### src/rtl/c7b_rd_arb_if.sv
// Signal bundle between the read arbiter, its two requesters (ICU, LSU) and the AXI read channels.
// Handshakes: an AXI beat transfers on a rising edge where valid && ready; once raised, valid and payload hold until that edge.
interface c7b_rd_arb_if;
    logic        icu_biu_req;
    logic [28:0] icu_biu_addr;
    logic        icu_biu_single;
    logic        biu_icu_ack;
    logic        biu_icu_data_valid;
    logic        biu_icu_data_last;
    logic [63:0] biu_icu_data;
    logic        biu_icu_fault;

    logic        lsu_biu_rd_req;
    logic [31:0] lsu_biu_rd_addr;
    logic        biu_lsu_rd_ack;
    logic        biu_lsu_data_valid;
    logic [63:0] biu_lsu_data;

    logic        arvalid;
    logic        arready;
    logic [3:0]  arid;
    logic [31:0] araddr;
    logic [7:0]  arlen;
    logic [2:0]  arsize;
    logic [1:0]  arburst;

    logic        rvalid;
    logic        rready;
    logic [3:0]  rid;
    logic [63:0] rdata;
    logic [1:0]  rresp;
    logic        rlast;

    // master: the arbiter (serves ICU/LSU, drives AXI AR, sinks AXI R)
    modport master (
        input  icu_biu_req, icu_biu_addr, icu_biu_single,
        output biu_icu_ack, biu_icu_data_valid, biu_icu_data_last, biu_icu_data, biu_icu_fault,
        input  lsu_biu_rd_req, lsu_biu_rd_addr,
        output biu_lsu_rd_ack, biu_lsu_data_valid, biu_lsu_data,
        output arvalid, arid, araddr, arlen, arsize, arburst,
        input  arready,
        input  rvalid, rid, rdata, rresp, rlast,
        output rready
    );

    // slave: requesters plus the AXI memory side
    modport slave (
        output icu_biu_req, icu_biu_addr, icu_biu_single,
        input  biu_icu_ack, biu_icu_data_valid, biu_icu_data_last, biu_icu_data, biu_icu_fault,
        output lsu_biu_rd_req, lsu_biu_rd_addr,
        input  biu_lsu_rd_ack, biu_lsu_data_valid, biu_lsu_data,
        input  arvalid, arid, araddr, arlen, arsize, arburst,
        output arready,
        output rvalid, rid, rdata, rresp, rlast,
        input  rready
    );
endinterface

### src/rtl/c7b_rd_arb.sv
// Round-robin arbiter merging ICU and LSU reads onto one AXI read port,
// with a single transaction outstanding at a time.
module c7b_rd_arb #(
    parameter logic [3:0] ICU_ID   = 4'd0,
    parameter logic [3:0] LSU_ID   = 4'd1,
    parameter logic [7:0] LINE_LEN = 8'd3
) (
    input  logic              clk,
    input  logic              resetn,
    c7b_rd_arb_if.master      bus,
    output logic [1:0]        dbg_state
);

    typedef enum logic [1:0] {
        ST_IDLE = 2'd0,
        ST_ADDR = 2'd1,
        ST_DATA = 2'd2
    } state_t;

    state_t      state;
    logic        win_lsu;
    logic        last_lsu;
    logic        arvalid_q;
    logic        rready_q;
    logic [31:0] ar_addr_q;
    logic [7:0]  ar_len_q;
    logic [3:0]  ar_id_q;
    logic [7:0]  beat_cnt;

    logic        pick_lsu;
    logic        ar_hs;
    logic        beat_match;
    logic        icu_beat;
    logic        lsu_beat;
    logic        icu_err;

    // On a tie the requester that was not granted last wins
    assign pick_lsu   = bus.lsu_biu_rd_req & (~bus.icu_biu_req | ~last_lsu);
    assign ar_hs      = arvalid_q & bus.arready;
    assign beat_match = rready_q & bus.rvalid & (bus.rid == ar_id_q);
    assign icu_beat   = beat_match & ~win_lsu;
    assign lsu_beat   = beat_match & win_lsu;

    always_ff @(posedge clk or negedge resetn) begin
        if (!resetn) begin
            state     <= ST_IDLE;
            win_lsu   <= 1'b0;
            last_lsu  <= 1'b0;
            arvalid_q <= 1'b0;
            rready_q  <= 1'b0;
            ar_addr_q <= 32'd0;
            ar_len_q  <= 8'd0;
            ar_id_q   <= 4'd0;
            beat_cnt  <= 8'd0;
        end else begin
            case (state)
                ST_IDLE: begin
                    if (bus.icu_biu_req || bus.lsu_biu_rd_req) begin
                        win_lsu   <= pick_lsu;
                        arvalid_q <= 1'b1;
                        state     <= ST_ADDR;
                        if (pick_lsu) begin
                            ar_addr_q <= bus.lsu_biu_rd_addr;
                            ar_len_q  <= 8'd0;
                            ar_id_q   <= LSU_ID;
                        end else begin
                            ar_addr_q <= {bus.icu_biu_addr, 3'b000};
                            ar_len_q  <= bus.icu_biu_single ? 8'd0 : LINE_LEN;
                            ar_id_q   <= ICU_ID;
                        end
                    end
                end
                ST_ADDR: begin
                    if (bus.arready) begin
                        arvalid_q <= 1'b0;
                        rready_q  <= 1'b1;
                        beat_cnt  <= 8'd0;
                        state     <= ST_DATA;
                    end
                end
                ST_DATA: begin
                    // Beats tagged with a foreign ID are consumed (rready high) but ignored
                    if (beat_match) begin
                        beat_cnt <= beat_cnt + 8'd1;
                        if (bus.rlast) begin
                            rready_q <= 1'b0;
                            last_lsu <= win_lsu;
                            state    <= ST_IDLE;
                        end
                    end
                end
                default: begin
                    arvalid_q <= 1'b0;
                    rready_q  <= 1'b0;
                    state     <= ST_IDLE;
                end
            endcase
        end
    end

    // A line fill must end exactly on beat LINE_LEN+1; early or late rlast is a fault
    assign icu_err = (bus.rresp != 2'b00)
                   | (bus.rlast & (beat_cnt != ar_len_q))
                   | (~bus.rlast & (beat_cnt == ar_len_q));

    assign bus.arvalid = arvalid_q;
    assign bus.araddr  = ar_addr_q;
    assign bus.arlen   = ar_len_q;
    assign bus.arid    = ar_id_q;
    assign bus.arsize  = 3'b011;
    assign bus.arburst = 2'b01;
    assign bus.rready  = rready_q;

    assign bus.biu_icu_ack        = ar_hs & ~win_lsu;
    assign bus.biu_icu_data_valid = icu_beat;
    assign bus.biu_icu_data_last  = icu_beat & bus.rlast;
    assign bus.biu_icu_data       = icu_beat ? bus.rdata : 64'd0;
    assign bus.biu_icu_fault      = icu_beat & icu_err;

    assign bus.biu_lsu_rd_ack     = ar_hs & win_lsu;
    assign bus.biu_lsu_data_valid = lsu_beat;
    assign bus.biu_lsu_data       = lsu_beat ? bus.rdata : 64'd0;

    assign dbg_state = state;

endmodule

### src/flat_wrapper.sv
// flat-port wrapper written by rule: the top's interface ports become plain ports
module c7b_rd_arb_flat 
#(
    parameter logic [3:0] ICU_ID   = 4'd0,
    parameter logic [3:0] LSU_ID   = 4'd1,
    parameter logic [7:0] LINE_LEN = 8'd3
)
  (clk, resetn, dbg_state, bus_icu_biu_req, bus_icu_biu_addr, bus_icu_biu_single, bus_biu_icu_ack, bus_biu_icu_data_valid, bus_biu_icu_data_last, bus_biu_icu_data, bus_biu_icu_fault, bus_lsu_biu_rd_req, bus_lsu_biu_rd_addr, bus_biu_lsu_rd_ack, bus_biu_lsu_data_valid, bus_biu_lsu_data, bus_arvalid, bus_arid, bus_araddr, bus_arlen, bus_arsize, bus_arburst, bus_arready, bus_rvalid, bus_rid, bus_rdata, bus_rresp, bus_rlast, bus_rready);
  c7b_rd_arb_if bus_i ();
  input  logic clk;
  input  logic resetn;
  output logic [1:0] dbg_state;
  input wire logic [$bits(bus_i.icu_biu_req)-1:0] bus_icu_biu_req;
  input wire logic [$bits(bus_i.icu_biu_addr)-1:0] bus_icu_biu_addr;
  input wire logic [$bits(bus_i.icu_biu_single)-1:0] bus_icu_biu_single;
  output wire logic [$bits(bus_i.biu_icu_ack)-1:0] bus_biu_icu_ack;
  output wire logic [$bits(bus_i.biu_icu_data_valid)-1:0] bus_biu_icu_data_valid;
  output wire logic [$bits(bus_i.biu_icu_data_last)-1:0] bus_biu_icu_data_last;
  output wire logic [$bits(bus_i.biu_icu_data)-1:0] bus_biu_icu_data;
  output wire logic [$bits(bus_i.biu_icu_fault)-1:0] bus_biu_icu_fault;
  input wire logic [$bits(bus_i.lsu_biu_rd_req)-1:0] bus_lsu_biu_rd_req;
  input wire logic [$bits(bus_i.lsu_biu_rd_addr)-1:0] bus_lsu_biu_rd_addr;
  output wire logic [$bits(bus_i.biu_lsu_rd_ack)-1:0] bus_biu_lsu_rd_ack;
  output wire logic [$bits(bus_i.biu_lsu_data_valid)-1:0] bus_biu_lsu_data_valid;
  output wire logic [$bits(bus_i.biu_lsu_data)-1:0] bus_biu_lsu_data;
  output wire logic [$bits(bus_i.arvalid)-1:0] bus_arvalid;
  output wire logic [$bits(bus_i.arid)-1:0] bus_arid;
  output wire logic [$bits(bus_i.araddr)-1:0] bus_araddr;
  output wire logic [$bits(bus_i.arlen)-1:0] bus_arlen;
  output wire logic [$bits(bus_i.arsize)-1:0] bus_arsize;
  output wire logic [$bits(bus_i.arburst)-1:0] bus_arburst;
  input wire logic [$bits(bus_i.arready)-1:0] bus_arready;
  input wire logic [$bits(bus_i.rvalid)-1:0] bus_rvalid;
  input wire logic [$bits(bus_i.rid)-1:0] bus_rid;
  input wire logic [$bits(bus_i.rdata)-1:0] bus_rdata;
  input wire logic [$bits(bus_i.rresp)-1:0] bus_rresp;
  input wire logic [$bits(bus_i.rlast)-1:0] bus_rlast;
  output wire logic [$bits(bus_i.rready)-1:0] bus_rready;
  assign bus_i.icu_biu_req = bus_icu_biu_req;
  assign bus_i.icu_biu_addr = bus_icu_biu_addr;
  assign bus_i.icu_biu_single = bus_icu_biu_single;
  assign bus_biu_icu_ack = bus_i.biu_icu_ack;
  assign bus_biu_icu_data_valid = bus_i.biu_icu_data_valid;
  assign bus_biu_icu_data_last = bus_i.biu_icu_data_last;
  assign bus_biu_icu_data = bus_i.biu_icu_data;
  assign bus_biu_icu_fault = bus_i.biu_icu_fault;
  assign bus_i.lsu_biu_rd_req = bus_lsu_biu_rd_req;
  assign bus_i.lsu_biu_rd_addr = bus_lsu_biu_rd_addr;
  assign bus_biu_lsu_rd_ack = bus_i.biu_lsu_rd_ack;
  assign bus_biu_lsu_data_valid = bus_i.biu_lsu_data_valid;
  assign bus_biu_lsu_data = bus_i.biu_lsu_data;
  assign bus_arvalid = bus_i.arvalid;
  assign bus_arid = bus_i.arid;
  assign bus_araddr = bus_i.araddr;
  assign bus_arlen = bus_i.arlen;
  assign bus_arsize = bus_i.arsize;
  assign bus_arburst = bus_i.arburst;
  assign bus_i.arready = bus_arready;
  assign bus_i.rvalid = bus_rvalid;
  assign bus_i.rid = bus_rid;
  assign bus_i.rdata = bus_rdata;
  assign bus_i.rresp = bus_rresp;
  assign bus_i.rlast = bus_rlast;
  assign bus_rready = bus_i.rready;
  c7b_rd_arb #(.ICU_ID(ICU_ID), .LSU_ID(LSU_ID), .LINE_LEN(LINE_LEN)) u_core (.clk(clk), .resetn(resetn), .bus(bus_i), .dbg_state(dbg_state));
endmodule
### config.mk
export PLATFORM = ihp-sg13g2
export DESIGN_NAME = c7b_rd_arb_flat
export DESIGN_NICKNAME = d
export VERILOG_FILES = /design/src/rtl/c7b_rd_arb_if.sv /design/src/rtl/c7b_rd_arb.sv /design/src/flat_wrapper.sv
export SDC_FILE = /design/constraint.sdc
export NUM_CORES = 1
export LEC_CHECK = 0
export BUFFER_PORTS_ARGS = -buffer_cell sg13g2_buf_2
export CORE_MARGIN = 20
export CORE_UTILIZATION = 41
export CTS_CLUSTER_DIAMETER = 60
export DETAILED_ROUTE_END_ITERATION = 12
export PLACE_DENSITY = 0.94
export SLEW_MARGIN = 20
export SYNTH_ARGS = -nofsm -noshare
export SYNTH_HDL_FRONTEND = slang
export SYNTH_SLANG_ARGS = --single-unit
### constraint.sdc
create_clock -name clk -period 2.6 [get_ports clk]
set_clock_uncertainty 0.15 [all_clocks]
set_input_delay 0.39 -clock clk [delete_from_list [all_inputs] [get_ports clk]]
set_output_delay 0.39 -clock clk [all_outputs]
set_load 0.01 [all_outputs]
# == Word level (Yosys, flattened, before mapping) ==
# Index checks and enable logic that the tools add are counted.
# totals
reg_bits,58
input_bits,139
output_inout_bits,187
word_cells,71
# classes
add_sub_neg,1
n_eq_ne,9
mux,21
bitwise,21
n_reduce_logical,10
# op_table
op,n
two-way mux 64 bit,2
two-way mux 32 bit,1
two-way mux 8 bit,3
case mux 8 bit (2 select lines),1
bitwise AND 1 bit,12
two-way mux 2 bit,5
AND reduction 3 bit,3
adder 8 x 1 -> 8 bit (second input constant),1
equality test 8 bit,1
!= test 8 bit,1
AND reduction 4 bit,2
two-way mux 1 bit,6
inverter 1 bit,6
case mux 1 bit (3 select lines),2
case mux 2 bit (3 select lines),1
equality test 4 bit,1
!= test 2 x 1 -> 1 bit (second input constant),2
!= test 2 bit (second input constant),2
nonzero test 2 bit,2
bitwise OR 1 bit,3
equality test 2 x 1 -> 1 bit (second input constant),1
equality test 2 bit (second input constant),1
logical NOT 2 bit,1
AND reduction 2 bit,1
logical OR 1 bit,1

# == Logic depth before layout (Yosys ltp) ==
# logic_depth
ltp_word,5
depth_mapped,6
mapped_depth_nobuf,4

# == Worst setup path before layout ==
# Ideal clock, no wire load.
# synth_path
path_type,input port to output port
from,input port bus_rid[1]
to,output port bus_biu_icu_data[24]
t_arrival_ns,1.140
required_ns,2.060
slack_ns,0.920
path_stages,6
n_path_buf,3
cell_sequence,nand3b_1 -> buf_1 -> nor4_2 -> buf_2 -> buf_2 -> and2_1
# synth_between
elab_chain_cells,4
# synth_lines
item,line,text
from (decl),flat_wrapper.sv:34,input wire logic [$bits(bus_i.rid)-1:0] bus_rid;
equality test 4 bit,c7b_rd_arb.sv:40,assign beat_match = rready_q & bus.rvalid & (bus.rid == ar_id_q);
bitwise AND 1 bit,c7b_rd_arb.sv:40,
bitwise AND 1 bit,c7b_rd_arb.sv:41,assign icu_beat = beat_match & ~win_lsu;
two-way mux 64 bit,c7b_rd_arb.sv:117,assign bus.biu_icu_data = icu_beat ? bus.rdata : 64'd0;
to (decl),flat_wrapper.sv:19,output wire logic [$bits(bus_i.biu_icu_data)-1:0] bus_biu_icu_data;
# Every way passes these cells.

# == Worst setup path after layout ==
# layout_path
from,input port bus_rid[1]
to,output port bus_biu_lsu_data[61]
# layout_between
elab_chain_cells,4
# layout_lines
item,line,text
equality test 4 bit,c7b_rd_arb.sv:40,
bitwise AND 1 bit,c7b_rd_arb.sv:40,
bitwise AND 1 bit,c7b_rd_arb.sv:42,assign lsu_beat = beat_match & win_lsu;
two-way mux 64 bit,c7b_rd_arb.sv:122,assign bus.biu_lsu_data = lsu_beat ? bus.rdata : 64'd0;
to (decl),flat_wrapper.sv:25,output wire logic [$bits(bus_i.biu_lsu_data)-1:0] bus_biu_lsu_data;
# Every way passes these cells.

==> insert_results.sql <==
INSERT INTO impl_metrics (metric_group, metric, value, unit) VALUES
('detailed_routing', 'finalWirelength', '21800', 'µm'),
('timing', 'max_slew_margin', '85.0', '%'),
('pwr', 'power_leakage', '0.356', 'µW'),
('pwr', 'power_frac_clock', '20.3', '%'),
('yosys', 'xor_xnor_fraction_of_synth_area', '0.251', '%'),
('timing', 'pins_over_their_fanout_limit', '0', ''),
('timing', 'final.setup.tns', '0', 'ns'),
('floorplan', 'n_tap_cell', '0', ''),
('pwr', 'fraction_of_power_spent_switching_nets', '15.0', '%'),
('clock_network', 'cts-root-buf', 'buf_4', ''),
('cells_and_area', 'nFillCells', '669', ''),
('detailed_routing', 'detail_route.wl_per_cell', '31.1', 'µm'),
('worst_setup_path', 'timing.critical_path.required', '2.06', 'ns'),
('floorplan', 'floorplan.initialDensity', '43.1', '%'),
('floorplan', 'chipWidth', '159', 'µm'),
('worst_setup_path', 'critical_path.startpoint_type', 'input pin', ''),
('run', 'max_cap_violations', '0', ''),
('global_routing', 'grt_antenna_before_repair', '0', ''),
('worst_setup_path', 'regToRegStartpoint', 'u_core.dbg_state[1]', ''),
('timing', 'report.final.setup_viol', '0', ''),
('placement', 'pre_cts_slack', '0.370', 'ns'),
('floorplan', 'die_height', '159', 'µm'),
('yosys', 'synth.mux.area_fraction', '19.5', '%'),
('global_routing', 'globalRouteTotalUtil', '11.1', '%'),
('clock_network', 'cts_made_buffers', '9', ''),
('yosys', 'synthSimpleGateAreaFrac', '29.4', '%'),
('timing', 'min_period', '2.23', 'ns'),
('cells_and_area', 'antenna-diode-count', '0', ''),
('detailed_routing', 'detail_route.vias_per_cell', '5.36', ''),
('yosys', 'yosys_warnings', '1', ''),
('global_routing', 'via_count_of_the_first_global_routing_pass', '3749', ''),
('detailed_routing', 'drt_first_iter_violations', '179', ''),
('yosys', 'synth_top_area_share', '39.9', '%'),
('worst_setup_path', 'rrSetupSlack', '0.98', 'ns'),
('clock_network', 'max-clock-path-buffers', '2', ''),
('timing', 'clock.fmax', '0.449', 'GHz'),
('detailed_routing', 'drt_pass1_iterations', '4', ''),
('pwr', 'power_report.internal_total', '1170', 'µW'),
('pwr', 'total_power', '1380', 'µW'),
('worst_setup_path', 'worst_ep_arrival_time', '1.69', 'ns'),
('placement', 'place.detailed.hpwl', '19500', 'µm'),
('pwr', 'p_seq_share', '69.9', '%'),
('min_path', 'hp-class', 'flop to flop', ''),
('yosys', 'syn_area', '5780', 'µm²'),
('worst_setup_path', 'worst_r2r_endpoint', 'u_core.bus.araddr[13]', ''),
('pwr', 'power.switching', '207', 'µW'),
('clock_network', 'insertion_delay', '0.22', 'ns'),
('global_routing', 'wire_length_of_the_first_global_routing_pass', '31000', 'µm'),
('cells_and_area', 'drive_gt1_share', '46.6', '%'),
('worst_setup_path', 'worst_setup_path_end_kind', 'output pin', ''),
('yosys', 'synth_area_per_cell', '15.7', 'µm²'),
('run_status', 'status', 'complete, no violations', ''),
('yosys', 'post_synthesis_register_bit_count', '47', ''),
('yosys', 'yosys.cell_types.count', '28', ''),
('clock_network', 'clock-sinks', '47', ''),
('clock_network', 'cts_tree', 'built', ''),
('timing', 'fin_worst_hold_slack', '0.158', 'ns'),
('placement', 'place.port_buffers', '311', ''),
('detailed_routing', 'drcViolationCount', '0', ''),
('min_path', 'hold_path_end', 'u_core.beat_cnt[6]', ''),
('clock_network', 'cts_post_setup_buffers_inserted', '0', ''),
('worst_setup_path', 'critPathMaxFanout', '8', ''),
('pwr', 'power_per_unit_of_standard_cell_area', '157', 'nW/µm²'),
('detailed_routing', 'vias', '3755', ''),
('yosys', 'fraction_of_the_yosys_area_taken_by_sequential_cells', '39.9', '%'),
('worst_setup_path', 'reg2reg_depth', '5', ''),
('clock_network', 'cts.reportedPaths.clkPinSlew', '0.05', 'ns'),
('pwr', 'combinational_share_of_power', '9.8', '%'),
('cells_and_area', 'area_growth', '52.4', '%'),
('yosys', 'synth.area.top_cells', 'dfrbpq_1 (40%), and2_1 (22%), mux2_1 (19%)', ''),
('floorplan', 'design.portCount', '326', '');
area by class of cell:
| cell class | count | area [µm²] | area share (%) |
|---|---|---|---|
| inverter | 10 | 54.4 | 0.618 |
| multi-input combinational | 269 | 3090 | 35.1 |
| timing repair buffer | 351 | 3120 | 35.4 |
| tie | 14 | 102 | 1.15 |
| clock buffer | 9 | 131 | 1.48 |
| sequential | 47 | 2300 | 26.1 |
| clock inverter | 1 | 5.44 | 0.0618 |
per-layer routing:
metal | vias to the layer above | share of wire [%] | wire length (µm) | global-route usage, %
Metal1 | 1883 | - | - | -
Metal2 | 1768 | 55 | 12100 | 29.6
Metal3 | 104 | 42 | 9120 | 16.5
Metal4 | 0 | 2.7 | 597 | 0.0893
Metal5 | - | 0 | 0 | 0
kinds of logic (layout without fill, tap and decap cells):
logic type | count (synthesis) | after routing
buffers and inverters | 50 | 371
AOI/OAI and AO/OA | 24 | 24
other | 2 | 14
xor gates and xnor gates | 1 | 1
muxes | 62 | 62
and+or+nand+nor | 182 | 182
DFF | 47 | 47
worst max-delay path by stage:
stage | from | endpoint | slack [ns] | cells after the start
2_1_floorplan | bus_rid[1] | bus_biu_icu_data[24] | 0.92 | 6
3_3_place_gp | bus_rid[1] | bus_biu_lsu_data[49] | 0.44 | 7
3_5_place_dp | bus_rid[1] | bus_biu_lsu_data[48] | 0.37 | 7
4_1_cts | bus_rid[1] | bus_biu_lsu_data[48] | 0.36 | 7
5_1_grt | u_core.bus.rready | bus_biu_lsu_data[61] | 0.21 | 6
6_report | bus_rid[1] | bus_biu_lsu_data[61] | 0.37 | 7
power groups by stage:
stage | clock, µW | combinational, µW | sequential, µW
after floorplan | 0 | 43.2 | 979
after global placement | 0 | 127 | 978
after detailed placement | 0 | 133 | 978
after CTS | 288 | 133 | 965
after global routing | 308 | 147 | 964
final | 280 | 135 | 966
synthesized netlist by cell type (all sizes together):
library cell and count:
or3 1, and2 137, and4 1, or2 2, o21ai 9, nand4 3
nor2b 3, nand2b 2, nor2 8, a22oi 2, tielo 1, xor2 1
a21oi 5, inv 10, nand3 4, nand2 5, nor3 5, dfrbpq 47
a21o 8, buf 40, nor4 4, and3 3, mux2 62, tiehi 1
or4 2, nand3b 2
layout by cell type (no fill, tap or decap), drive strengths merged, types with 3 or more instances in the layout:
| cell | netlist | routed |
|---|---|---|
| buf | 40 | 360 |
| nand3 | 4 | 4 |
| nor4 | 4 | 4 |
| o21ai | 9 | 9 |
| nor2b | 3 | 3 |
| tiehi | 1 | 3 |
| inv | 10 | 11 |
| and3 | 3 | 3 |
| mux2 | 62 | 62 |
| nor3 | 5 | 5 |
| a21oi | 5 | 5 |
| tielo | 1 | 11 |
| and2 | 137 | 137 |
| dfrbpq | 47 | 47 |
| a21o | 8 | 8 |
| nor2 | 8 | 8 |
| nand2 | 5 | 5 |
| nand4 | 3 | 3 |
flip-flops by register name (all words and copies together), names as in the netlist:
register            cells
u_core.beat_cnt         8
u_core.bus.araddr      32
u_core.bus.arid         1
u_core.bus.arlen        1
u_core.bus.arvalid      1
u_core.bus.rready       1
u_core.dbg_state        2
u_core.last_lsu         1
per-stage QoR:
stage               area (µm²)  utilization (%)  cells
finish                    8810             65.8    701
global route              8810             65.8    701
CTS                       8810             65.8    701
detailed placement        8670             64.7    691
global placement          8670             64.7    691
floorplan                 5860                -    380
worst max-delay path, stage by stage:
cell      delay, ns
buf_2          0.05
nand3b_1       0.27
nor3_1         0.39
buf_2          0.21
buf_1          0.15
and2_1         0.13
buf_2          0.09
Power figures use the tool's default switching activity.
